### config.mk
export PLATFORM = asap7
export DESIGN_NAME = counter_14_flat
export DESIGN_NICKNAME = d
export VERILOG_FILES = /design/src/rtl/counter_14_if.sv /design/src/rtl/counter_14.sv /design/src/flat_wrapper.sv
export SDC_FILE = /design/constraint.sdc
export NUM_CORES = 1
export LEC_CHECK = 0
export BUFFER_PORTS_ARGS = -buffer_cell BUFx3_ASAP7_75t_R
export CORE_AREA = 2.5 2.5 6.6 6.8
export CORNER = BC
export CTS_BUF_LIST = BUFx8_ASAP7_75t_R
export CTS_CLUSTER_SIZE = 12
export DETAILED_ROUTE_END_ITERATION = 8
export DIE_AREA = 0 0 9.1 9.3
export PLACE_DENSITY = 0.46
export SYNTH_ARGS = -nofsm -noshare
export SYNTH_HDL_FRONTEND = slang
export SYNTH_SLANG_ARGS = --single-unit
export TNS_END_PERCENT = 30
### constraint.sdc
# times in ps, capacitances in fF
create_clock -name clk -period 152 [get_ports clk]
set_input_delay 30.4 -clock clk [delete_from_list [all_inputs] [get_ports clk]]
set_output_delay 30.4 -clock clk [all_outputs]
set_load 0.5 [all_outputs]
### src/rtl/counter_14_if.sv
// Control/status bundle between the divider controller and its iteration counter.
interface counter_14_if #(
    parameter int WIDTH = 4
);
    logic             sclr;
    logic             cnt_en;
    logic             co;
    logic [WIDTH-1:0] pout;

    modport master (output sclr, output cnt_en, input co, input pout);
    modport slave  (input sclr, input cnt_en, output co, output pout);
endinterface

### src/rtl/counter_14.sv
// Modulo-(LAST+1) iteration counter with terminal-count carry-out for the divider loop.
// Optional macro COUNTER14_CO_QUALIFY_EN gates co with cnt_en; the count sequence is unaffected.
module counter_14 #(
    parameter int WIDTH = 4,
    parameter int LAST  = 13
) (
    input  logic          clk,
    input  logic          rst,
    counter_14_if.slave   bus
);
    localparam logic [WIDTH-1:0] LAST_W = LAST[WIDTH-1:0];

    logic [WIDTH-1:0] pout_q;
    logic [WIDTH-1:0] pout_d;
    logic             at_last;

    // Out-of-range values also wrap to 0 so a corrupted register self-recovers.
    always_comb begin
        pout_d = pout_q;
        if (bus.sclr) begin
            pout_d = '0;
        end else if (bus.cnt_en) begin
            if (pout_q >= LAST_W) begin
                pout_d = '0;
            end else begin
                pout_d = pout_q + 1'b1;
            end
        end
    end

    always_ff @(posedge clk) begin
        if (rst) begin
            pout_q <= '0;
        end else begin
            pout_q <= pout_d;
        end
    end

    assign at_last  = (pout_q == LAST_W);
    assign bus.pout = pout_q;

`ifdef COUNTER14_CO_QUALIFY_EN
    assign bus.co = at_last & bus.cnt_en;
`else
    assign bus.co = at_last;
`endif

endmodule

### src/flat_wrapper.sv
// flat-port wrapper written by rule: the top's interface ports become plain ports
module counter_14_flat 
#(
    parameter int WIDTH = 4,
    parameter int LAST  = 13
)
  (clk, rst, bus_sclr, bus_cnt_en, bus_co, bus_pout);
  counter_14_if #(.WIDTH(WIDTH)) bus_i ();
  input  logic clk;
  input  logic rst;
  input wire logic [$bits(bus_i.sclr)-1:0] bus_sclr;
  input wire logic [$bits(bus_i.cnt_en)-1:0] bus_cnt_en;
  output wire logic [$bits(bus_i.co)-1:0] bus_co;
  output wire logic [$bits(bus_i.pout)-1:0] bus_pout;
  assign bus_i.sclr = bus_sclr;
  assign bus_i.cnt_en = bus_cnt_en;
  assign bus_co = bus_i.co;
  assign bus_pout = bus_i.pout;
  counter_14 #(.WIDTH(WIDTH), .LAST(LAST)) u_core (.clk(clk), .rst(rst), .bus(bus_i));
endmodule
==> results of run 1 <==
-- layout make-up --
cell class | instances | share of cell area, %
clock buffers | 3 | 8.24
inverters | 6 | 4.81
multi-input cells | 19 | 32.7
flip-flops and latches | 4 | 18.5
well taps | 30 | 13.7
repair buffers | 16 | 22.0
-- power by group through the flow --
stage	clock network, mW	registers [mW]	logic (mW)
after floorplan	0	0.0423	0.00764
after global placement	0	0.0431	0.0109
after detailed placement	0	0.0431	0.0110
after CTS	0.108	0.0423	0.0114
after global routing	0.111	0.0420	0.0137
final	0.108	0.0420	0.0132
-- worst reg2reg max path, stage delays in order (launching register included) --
cell and delay, ps:
DFFHQNx2 46, BUFx3 20, OA21x2 17, OR4x1 25
OA211x2 25
-- final timing paths --
kind / startpoint / endpoint
worst max-delay path: u_core.bus.pout[2] / bus_co
worst min-delay path: rst / u_core.bus.pout[3]
worst max register to register: u_core.bus.pout[0] / u_core.bus.pout[2]
worst min register to register: u_core.bus.pout[1] / u_core.bus.pout[1]
-- layout by cell type (no fill, tap or decap) --
master | netlist | routed
AND4x1 | 1 | 1
INVx1 | 5 | 3
DFFHQNx1 | 4 | 3
OR2x2 | 1 | 1
DFFHQNx2 | 0 | 1
BUFx3 | 0 | 16
AND2x2 | 2 | 2
OA21x2 | 3 | 3
INVx2 | 1 | 3
AND5x1 | 1 | 1
OR4x1 | 1 | 1
OA211x2 | 2 | 2
BUFx8 | 0 | 3
AND3x1 | 2 | 2
OA31x2 | 2 | 2
NOR2x1 | 3 | 3
OR3x1 | 1 | 1
-- stage by stage --
stage	setup TNS [ps]	std cells	hold WS, ps	worst slack [ps]	util [%]
after detailed placement	0	69	55.3	14.4	32.2
final	-4.74	78	22.6	-4.74	38.8
after global placement	0	69	55.1	14.0	32.2
after floorplan	0	30	41.1	25.0	-
after CTS	-13.1	74	23.0	-13.1	36.4
after global routing	-7.52	78	24.1	-7.52	38.8
-- cell families after synthesis --
group | share of synthesized area [%]
buffers and inverters | 11.5
AO/OA/AOI/OAI | 26.6
AND/OR/NAND/NOR | 30.2
flip-flops | 31.7
-- repair_timing --
item                                   in CTS  in global routing
setup buffers                               2                  4
endpoints found under the hold margin       0                  0
resized for setup                           0                  3
pin swaps                                   2                  0
setup endpoints to repair                   1                  1
-- routing by layer --
| layer | vias to the layer above | routed length, µm |
|---|---|---|
| M1 | 140 | - |
| M2 | 153 | 31 |
| M3 | 19 | 41 |
| M4 | 9 | 12 |
| M5 | 0 | 9 |
| M6 | 0 | 0 |
| M7 | - | 0 |
==> metrics.cfg, run 1 <==
[outcome]
outcome = complete, but fails checks
violations = setup timing

[setup_path]
critical-path-slowest-cell = DFFHQNx1
r2r_slack_ps = 15
crit_buf_inv = 2
crit_path_end_kind = output pin
crit_required_ps = 122
worst-path-max-fanout = 2
critPathMaxStageDelay_ps = 37
cp_data_arrival_time_ps = 126
cp-start-kind = register
worstSetupPathDepth = 4
crit_family = simple AND/OR/NAND/NOR gates
crit_type = register to output pin
reg2regPathDepth = 4
crit_path_cell_trace = OR2x2 > OR3x1 > INVx1 > BUFx3

[logic_synthesis]
yosys.area.top_type_share_pct = 31.7
ys.flop_type = DFFHQNx1
synth_cells = 30
avgSynthCellArea_um2 = 0.122
async_flop_share_pct = 0
synth_fp_nets = 34
netlist_top_cells_count = INVx1, DFFHQNx1, NOR2x1, OA21x2
ys_seq_area_share_pct = 31.7
yosys.area.top_type = DFFHQNx1
synth-warning-count = 1
syn-cell-area_um2 = 3.67
ys_top_cells_by_area = DFFHQNx1, OA31x2, OA21x2
synth.most_common_cell = INVx1
ys_ff_latch = 4
ys_types = 15

[die]
initial_utilization_pct = 22.4
dieHeight_um = 9.30
design.core.area_um2 = 16.4
die_w_um = 9.10
pin_count = 9
dieArea_um2 = 84.6
row_count = 15

[clocking]
root_buffer = BUFx8
cts_made_buffers = 3
clk_pin_slew_ps = 7
clk_latency_ps = 31
hold_buffers = 0
htreeDepth = 1
cts_tree = done
clockBufferDepth = 2
clkSinkCount = 4

[final_layout]
nets = 54
seq_area_um2 = 1.18
area_growth_pct = 73.4
antenna_cells = 0
multi_input_comb_area_um2 = 2.08
drive_above_1_share_pct = 68.8
largest_reg_flops = 4
post-route-cell-area_um2 = 6.37
n_fill_cell = 96

[global_route]
gr-usage-all-layers_pct = 1.39
grt_max_degree = 9
first_global_vias = 309
grtUsagem3_pct = 2.07
grt_pass1_wl_um = 135
gr-total-overflow = 0
gr-usage-m2_pct = 2.25
grt_util_m4_pct = 0.943
top_usage_layer = M2

[power_and_ir_drop]
peakVddDrop_uv = 6000
p_leak_nw = 4.69
power_density_mw_per_mm2 = 25700
p_clk_share_pct = 66.2
intPower_mw = 0.137
power_mw = 0.163
sw_frac_of_total_pct = 16.0
power.switching_mw = 0.0262
combinationalPowerShare_pct = 8.1
seq_power_share_pct = 25.7

[timing]
fin_crit_ps = 157
worst_pin_slew_ps = 24.4
relSlewSlack_pct = 92.4
fin_ws_ps = -4.74
period_share_pct = 103
rsz0062_at_grt = yes
hold_viol_final = 0
finalMaxSlewViolations = 0
setup_viol = 1
fin_worst_skew_ps = 0.339
fmax_ghz = 6.38

[placement]
hpwl_um = 70.5
io_buffer_count = 8
postPlaceCellArea_um2 = 5.28
gp_congestion = 0.465

[routing]
ant_nets = 0
drt-initial-drc-count = 12
drt-wirelength-per-cell_um = 1.22
viasPerCell = 4.12
vias = 321
firstDrtPassIters = 2
drt_wl_total_um = 95
drc = 0

[worst_hold_path]
hp-class = input pin to register
hold_depth = 3

[run]
max_cap_violations = 0

No activity file was read; power rests on OpenSTA's default activity.
==> run 2: changes to the inputs <==
--- a/config.mk
+++ b/config.mk
@@ -5,7 +5,7 @@
 export SDC_FILE = /design/constraint.sdc
 export NUM_CORES = 1
 export LEC_CHECK = 0
-export BUFFER_PORTS_ARGS = -buffer_cell BUFx3_ASAP7_75t_R
+export BUFFER_PORTS_ARGS = -buffer_cell BUFx4_ASAP7_75t_R
 export CORE_AREA = 2.5 2.5 6.6 6.8
 export CORNER = BC
 export CTS_BUF_LIST = BUFx8_ASAP7_75t_R
==> run 2 against run 1 <==
Against the previous run:
- the flow still finishes with violations (setup timing)
- cell area increased by 3.0%
- critical path depth unchanged
- clock power about the same
==> metrics.cfg, run 2 (synthesis gave the netlist of run 1 again) <==
[timing]
setup_viol = 1  ; unchanged
fin_worst_skew_ps = 0.605  ; +0.266 ps
fmax_ghz = 6.35  ; -0.52%
period_share_pct = 104  ; +0.54 points
fin_ws_ps = -5.56  ; -0.814 ps
hold_viol_final = 0  ; unchanged
fin_crit_ps = 158  ; +0.814 ps
finalMaxSlewViolations = 0  ; unchanged
fin_setup_tns_ps = -5.56  ; -0.814 ps
rsz0062_at_grt = yes
worst_pin_slew_ps = 24.7  ; +0.321 ps
relSlewSlack_pct = 92.3  ; -0.10 points

[power_and_ir_drop]
intPower_mw = 0.138  ; +0.69%
combinationalPowerShare_pct = 8.8  ; +0.7 points
power.switching_mw = 0.0266  ; +1.5%
seq_power_share_pct = 25.3  ; -0.4 points
p_leak_nw = 4.90  ; +4.6%
power_mw = 0.165  ; +0.83%
sw_frac_of_total_pct = 16.1  ; +0.11 points
power_density_mw_per_mm2 = 25100  ; -2.1%
peakVddDrop_uv = 6510  ; +8.5%
p_clk_share_pct = 65.9  ; -0.3 points

[setup_path]
critical-path-slowest-cell = DFFHQNx1
crit_path_end_kind = output pin
r2r_slack_ps = 8  ; -7 ps
worst-path-max-fanout = 2  ; unchanged
crit_type = register to output pin
cp-start-kind = register
cp_data_arrival_time_ps = 127  ; about the same
r2r_end = u_core.bus.pout[2]
critPathMaxStageDelay_ps = 36  ; about the same
crit_required_ps = 122  ; about the same
reg2reg_from = u_core.bus.pout[0]
crit_path_cell_trace = OR2x2 > OR3x1 > INVx1 > BUFx4f
reg2regPathDepth = 5  ; +1

[die]
die_w_um = 9.10  ; unchanged
pin_count = 9  ; unchanged
row_count = 15  ; unchanged
dieHeight_um = 9.30  ; unchanged
dieArea_um2 = 84.6  ; unchanged
design.core.area_um2 = 16.4  ; unchanged
initial_utilization_pct = 22.4  ; unchanged

[clocking]
root_buffer = BUFx8
clockBufferDepth = 2  ; unchanged
cts_tree = done
clk_pin_slew_ps = 6  ; about the same
cts_made_buffers = 3  ; unchanged
clk_latency_ps = 31  ; about the same
htreeDepth = 1  ; unchanged
clkSinkCount = 4  ; unchanged

[placement]
dp_worst_setup_slack_ps = 15.3  ; +0.941 ps
placedCellCount = 70  ; +1.4%
hpwl_um = 72.6  ; +3.0%
gp_congestion = 0.448  ; -3.6%
io_buffer_count = 8  ; unchanged

[final_layout]
final_util_pct = 40.0  ; +1.2 points
instances_no_fill = 78  ; unchanged
seq_area_um2 = 1.18  ; unchanged
final_cell_mix = BUFx4, BUFx3, INVx1
largest_reg_flops = 4  ; unchanged
nets = 54  ; unchanged
n_fill_cell = 96  ; unchanged
antenna_cells = 0  ; unchanged
area_growth_pct = 78.6
multi_input_comb_area_um2 = 2.08  ; unchanged
drive_above_1_share_pct = 66.7  ; -2.1 points

[run]
max_cap_violations = 0  ; unchanged

[global_route]
first_global_vias = 346  ; +12%
grt_max_degree = 8  ; -1
gr-usage-all-layers_pct = 1.50  ; +0.11 points
grt_pass1_wl_um = 147  ; +8.9%
gr-total-overflow = 0  ; unchanged

[routing]
vias = 339  ; +5.6%
drc = 0  ; unchanged
ant_nets = 0  ; unchanged
drt_wl_total_um = 95  ; unchanged
drt-initial-drc-count = 0  ; -12
viasPerCell = 4.35  ; +5.6%
firstDrtPassIters = 1  ; -1
drt-wirelength-per-cell_um = 1.22  ; unchanged

[outcome]
violations = setup timing
outcome = complete, but fails checks

[worst_hold_path]
min_to = u_core.bus.pout[3]
hp-class = input pin to register
hp-start = rst
hold_depth = 3  ; unchanged

==> run 2: layout make-up <==
| class | instances | share of cell area [%] |
|---|---|---|
| clock buffer | 3 | 8.00 |
| inverter | 6 | 4.67 |
| multi-input combinational | 19 | 31.8 |
| sequential | 4 | 18.0 |
| tap | 30 | 13.3 |
| timing repair buffer | 16 | 24.2 |
==> run 2: metal layers <==
| metal | vias up | track usage, % | wire length, µm | part of all wire, % |
|---|---|---|---|---|
| M5 | 0 | 1.63 | 10 | 11 |
| M6 | 0 | 0 | 0 | 0 |
| M7 | - | 0 | 0 | 0 |
| M1 | 140 | - | - | - |
| M4 | 9 | 1.34 | 12 | 13 |
| M3 | 12 | 2.36 | 39 | 41 |
| M2 | 178 | 2.25 | 32 | 34 |
==> run 2: worst max path at each step <==
stage	start	end	depth (start not counted)
2_1_floorplan	u_core.bus.pout[0]	u_core.bus.pout[2]	4
3_3_place_gp	u_core.bus.pout[0]	u_core.bus.pout[2]	3
3_5_place_dp	u_core.bus.pout[0]	u_core.bus.pout[2]	3
4_1_cts	u_core.bus.pout[2]	bus_co	4
5_1_grt	u_core.bus.pout[3]	bus_co	4
6_report	u_core.bus.pout[3]	bus_co	4
==> run 2: timing repair <==
item	CTS	global route
hold buffers	0	0
gates resized for setup	4	2
pin swaps	2	1
gates cloned	0	0
endpoints found under the setup margin	1	2
setup buffers	5	0
==> run 2: critical path: cells and delay by family (launching register included) <==
| family | cells | cell delay [ps] |
|---|---|---|
| flops | 1 | 36 |
| buf+inv | 2 | 20 |
| simple gates | 2 | 40 |
==> run 2: power by group through the flow <==
stage                     combinational, mW  sequential [mW]  clock (mW)
after floorplan                     0.00764           0.0423           0
after global placement               0.0117           0.0429           0
after detailed placement             0.0117           0.0430           0
after CTS                            0.0145           0.0416       0.109
after global routing                 0.0150           0.0416       0.113
final                                0.0145           0.0416       0.109
==> run 2: stage by stage <==
step | area [µm²] | hold WS [ps]
detailed placement | 5.48 | 61.2
global route | 6.56 | 29.4
global placement | 5.48 | 61.6
finish | 6.56 | 29.0
CTS | 6.52 | 29.1
floorplan | 3.67 | 41.1
==> run 3: changes to the inputs <==
--- a/config.mk
+++ b/config.mk
@@ -12,7 +12,7 @@
 export CTS_CLUSTER_SIZE = 12
 export DETAILED_ROUTE_END_ITERATION = 8
 export DIE_AREA = 0 0 9.1 9.3
-export PLACE_DENSITY = 0.46
+export PLACE_DENSITY = 0.47
 export SYNTH_ARGS = -nofsm -noshare
 export SYNTH_HDL_FRONTEND = slang
 export SYNTH_SLANG_ARGS = --single-unit
==> constraint.sdc (replaced) <==
# times in ps, capacitances in fF
create_clock -name clk -period 130 [get_ports clk]
set_input_delay 26 -clock clk [delete_from_list [all_inputs] [get_ports clk]]
set_output_delay 26 -clock clk [all_outputs]
set_load 0.5 [all_outputs]
==> run 3 against run 2 <==
Against the previous run:
- the run still ends with setup timing unresolved
- cell area grew 4.9%
- die area is the same
- sequential power grew 17%
- routed wire length grew 4.2%
- global-route usage grew 0.083 points
- sequential cell count is the same
- non-clock buffer count grew 1
- via count shrank 4.1%
- critical path depth is the same
- register-to-register slack lost 9.5 ps
- sequential share of layout area shrank 1.1 points
- critical path type unchanged
- highest routed layer unchanged
==> metrics.cfg, run 3 (synthesis gave the netlist of run 1 again) <==
[power_and_ir_drop]
power_density_mw_per_mm2 = 28200  ; +12%
power_mw = 0.194  ; +18%
p_leak_nw = 5.42  ; +11%
peakVddDrop_uv = 7740  ; +19%

[die]
initial_utilization_pct = 22.4  ; unchanged
row_count = 15  ; unchanged
dieHeight_um = 9.30  ; unchanged
die_w_um = 9.10  ; unchanged
design.core.area_um2 = 16.4  ; unchanged
dieArea_um2 = 84.6  ; unchanged
pin_count = 9  ; unchanged

[timing]
setup_viol = 5  ; +4
hold_viol_final = 0  ; unchanged
period_share_pct = 118
fin_ws_ps = -24.0  ; -18.5 ps
finalMaxSlewViolations = 0  ; unchanged
fin_worst_skew_ps = 0.465  ; -0.141 ps
fin_crit_ps = 154
relSlewSlack_pct = 92.9  ; +0.58 points
rsz0062_at_grt = yes
worst_pin_slew_ps = 22.9  ; -1.85 ps
fmax_ghz = 6.49

[global_route]
grt_max_degree = 8  ; unchanged
gr-total-overflow = 0  ; unchanged
gr-usage-all-layers_pct = 1.58  ; +0.083 points
grt_pass1_wl_um = 150  ; +2.0%
first_global_vias = 316  ; -8.7%

[clocking]
clockBufferDepth = 2  ; unchanged
cts_tree = done
clk_pin_slew_ps = 6  ; about the same
cts_made_buffers = 3  ; unchanged
root_buffer = BUFx8
clk_latency_ps = 31  ; about the same
htreeDepth = 1  ; unchanged
clkSinkCount = 4  ; unchanged

[placement]
gp_congestion = 0.464  ; +3.6%
dp_worst_setup_slack_ps = -7.77  ; -23.1 ps
postPlaceCellArea_um2 = 5.54  ; +1.1%
io_buffer_count = 8  ; unchanged
hpwl_um = 72.6  ; unchanged
placedCellCount = 70  ; unchanged

[final_layout]
instances_no_fill = 79  ; +1.3%
largest_reg_flops = 4  ; unchanged
area_growth_pct = 87.3
antenna_cells = 0  ; unchanged
final_cell_mix = BUFx3, BUFx6f, BUFx4, DFFHQNx1
nets = 55  ; +1.9%
mostFrequentLayoutCell = BUFx3
final_util_pct = 42.0  ; +2.0 points
drive_above_1_share_pct = 69.4  ; +2.7 points
n_fill_cell = 92  ; -4.2%
post-route-cell-area_um2 = 6.88  ; +4.9%

[setup_path]
cp-start-kind = register
crit_type = register to output pin
critPathMaxStageDelay_ps = 37  ; about the same
cp_data_arrival_time_ps = 128  ; about the same
crit_path_end_kind = output pin
crit_path_cell_trace = OR2x2 > OR3x1 > INVx1 > BUFx4f
worst-path-max-fanout = 2  ; unchanged
critical-path-slowest-cell = DFFHQNx1
crit_required_ps = 104  ; -18 ps

[routing]
viasPerCell = 4.11  ; -5.3%
drt-wirelength-per-cell_um = 1.25  ; +2.9%
drt_wl_total_um = 99  ; +4.2%
ant_nets = 0  ; unchanged
firstDrtPassIters = 2  ; +1
drc = 0  ; unchanged
drt-initial-drc-count = 8  ; +8
vias = 325  ; -4.1%

[worst_hold_path]
hp-class = input pin to register

[outcome]
violations = setup timing
outcome = complete, but fails checks

[run]
max_cap_violations = 0  ; unchanged

[run 3: changes by cell type in the layout (fill, tap and decap cells not counted)]
cell	change
DFFHQNx1	+1
BUFx6f	+4
INVx2	+1
DFFHQNx2	-1
INVx1	-2
BUFx4	-3
INVx4	+1
[run 3: through the flow]
stage,hold WS (ps),TNS (ps)
2_1_floorplan,36.7,0
6_report,24.7,-40.5
4_1_cts,24.0,-41.6
3_3_place_gp,56.5,-7.77
5_1_grt,25.8,-53.0
3_5_place_dp,56.6,-9.83
[run 3: repair_timing]
action | 4_1_cts | 5_1_grt
setup buffers | 5 | 1
pin swaps | 3 | 2
hold buffers | 0 | 0
resized for setup | 15 | 0
endpoints found under the setup margin | 5 | 8
cloned | 0 | 0
[run 3: layer usage]
| layer | vias to the layer above | wire length (µm) | global-route usage (%) |
|---|---|---|---|
| M2 | 164 | 34 | 2.46 |
| M4 | 6 | 14 | 1.24 |
| M6 | 0 | 0 | 0 |
| M5 | 0 | 11 | 2.29 |
| M3 | 13 | 37 | 2.11 |
| M7 | - | 0 | 0 |
| M1 | 142 | - | - |
[run 3: worst paths after layout]
path | startpoint | endpoint | slack (ps) | cells past startpoint
worst max register to register | u_core.bus.pout[0] | u_core.bus.pout[3] | -2 | 5
worst max-delay path | u_core.bus.pout[2] | bus_co | -24 | 4
worst min register to register | u_core.bus.pout[1] | u_core.bus.pout[1] | 67 | 3
worst min-delay path | rst | u_core.bus.pout[0] | 25 | 3
[run 3: layout make-up]
| class | count | area, µm² | share of cell area (%) |
|---|---|---|---|
| Multi-Input combinational cell | 19 | 2.08 | 30.3 |
| Timing Repair Buffer | 17 | 1.87 | 27.1 |
| Sequential cell | 4 | 1.17 | 16.9 |
| Tap cell | 30 | 0.875 | 12.7 |
| Clock buffer | 3 | 0.525 | 7.63 |
| Inverter | 6 | 0.365 | 5.30 |
[run 3: worst max-delay path, delay by kind of cell, from the launching register on]
| kind | cells | cell delay, ps |
|---|---|---|
| buffers and inverters | 2 | 20 |
| DFF | 1 | 37 |
| and+or+nand+nor | 2 | 41 |
[run 3: report_power, final]
part	total, mW	internal (mW)	switching (mW)
combinational	0.0203	0.0123	0.00802
sequential	0.0486	0.0480	0.000610
clock	0.125	0.104	0.0215
total	0.194	0.164	0.0301
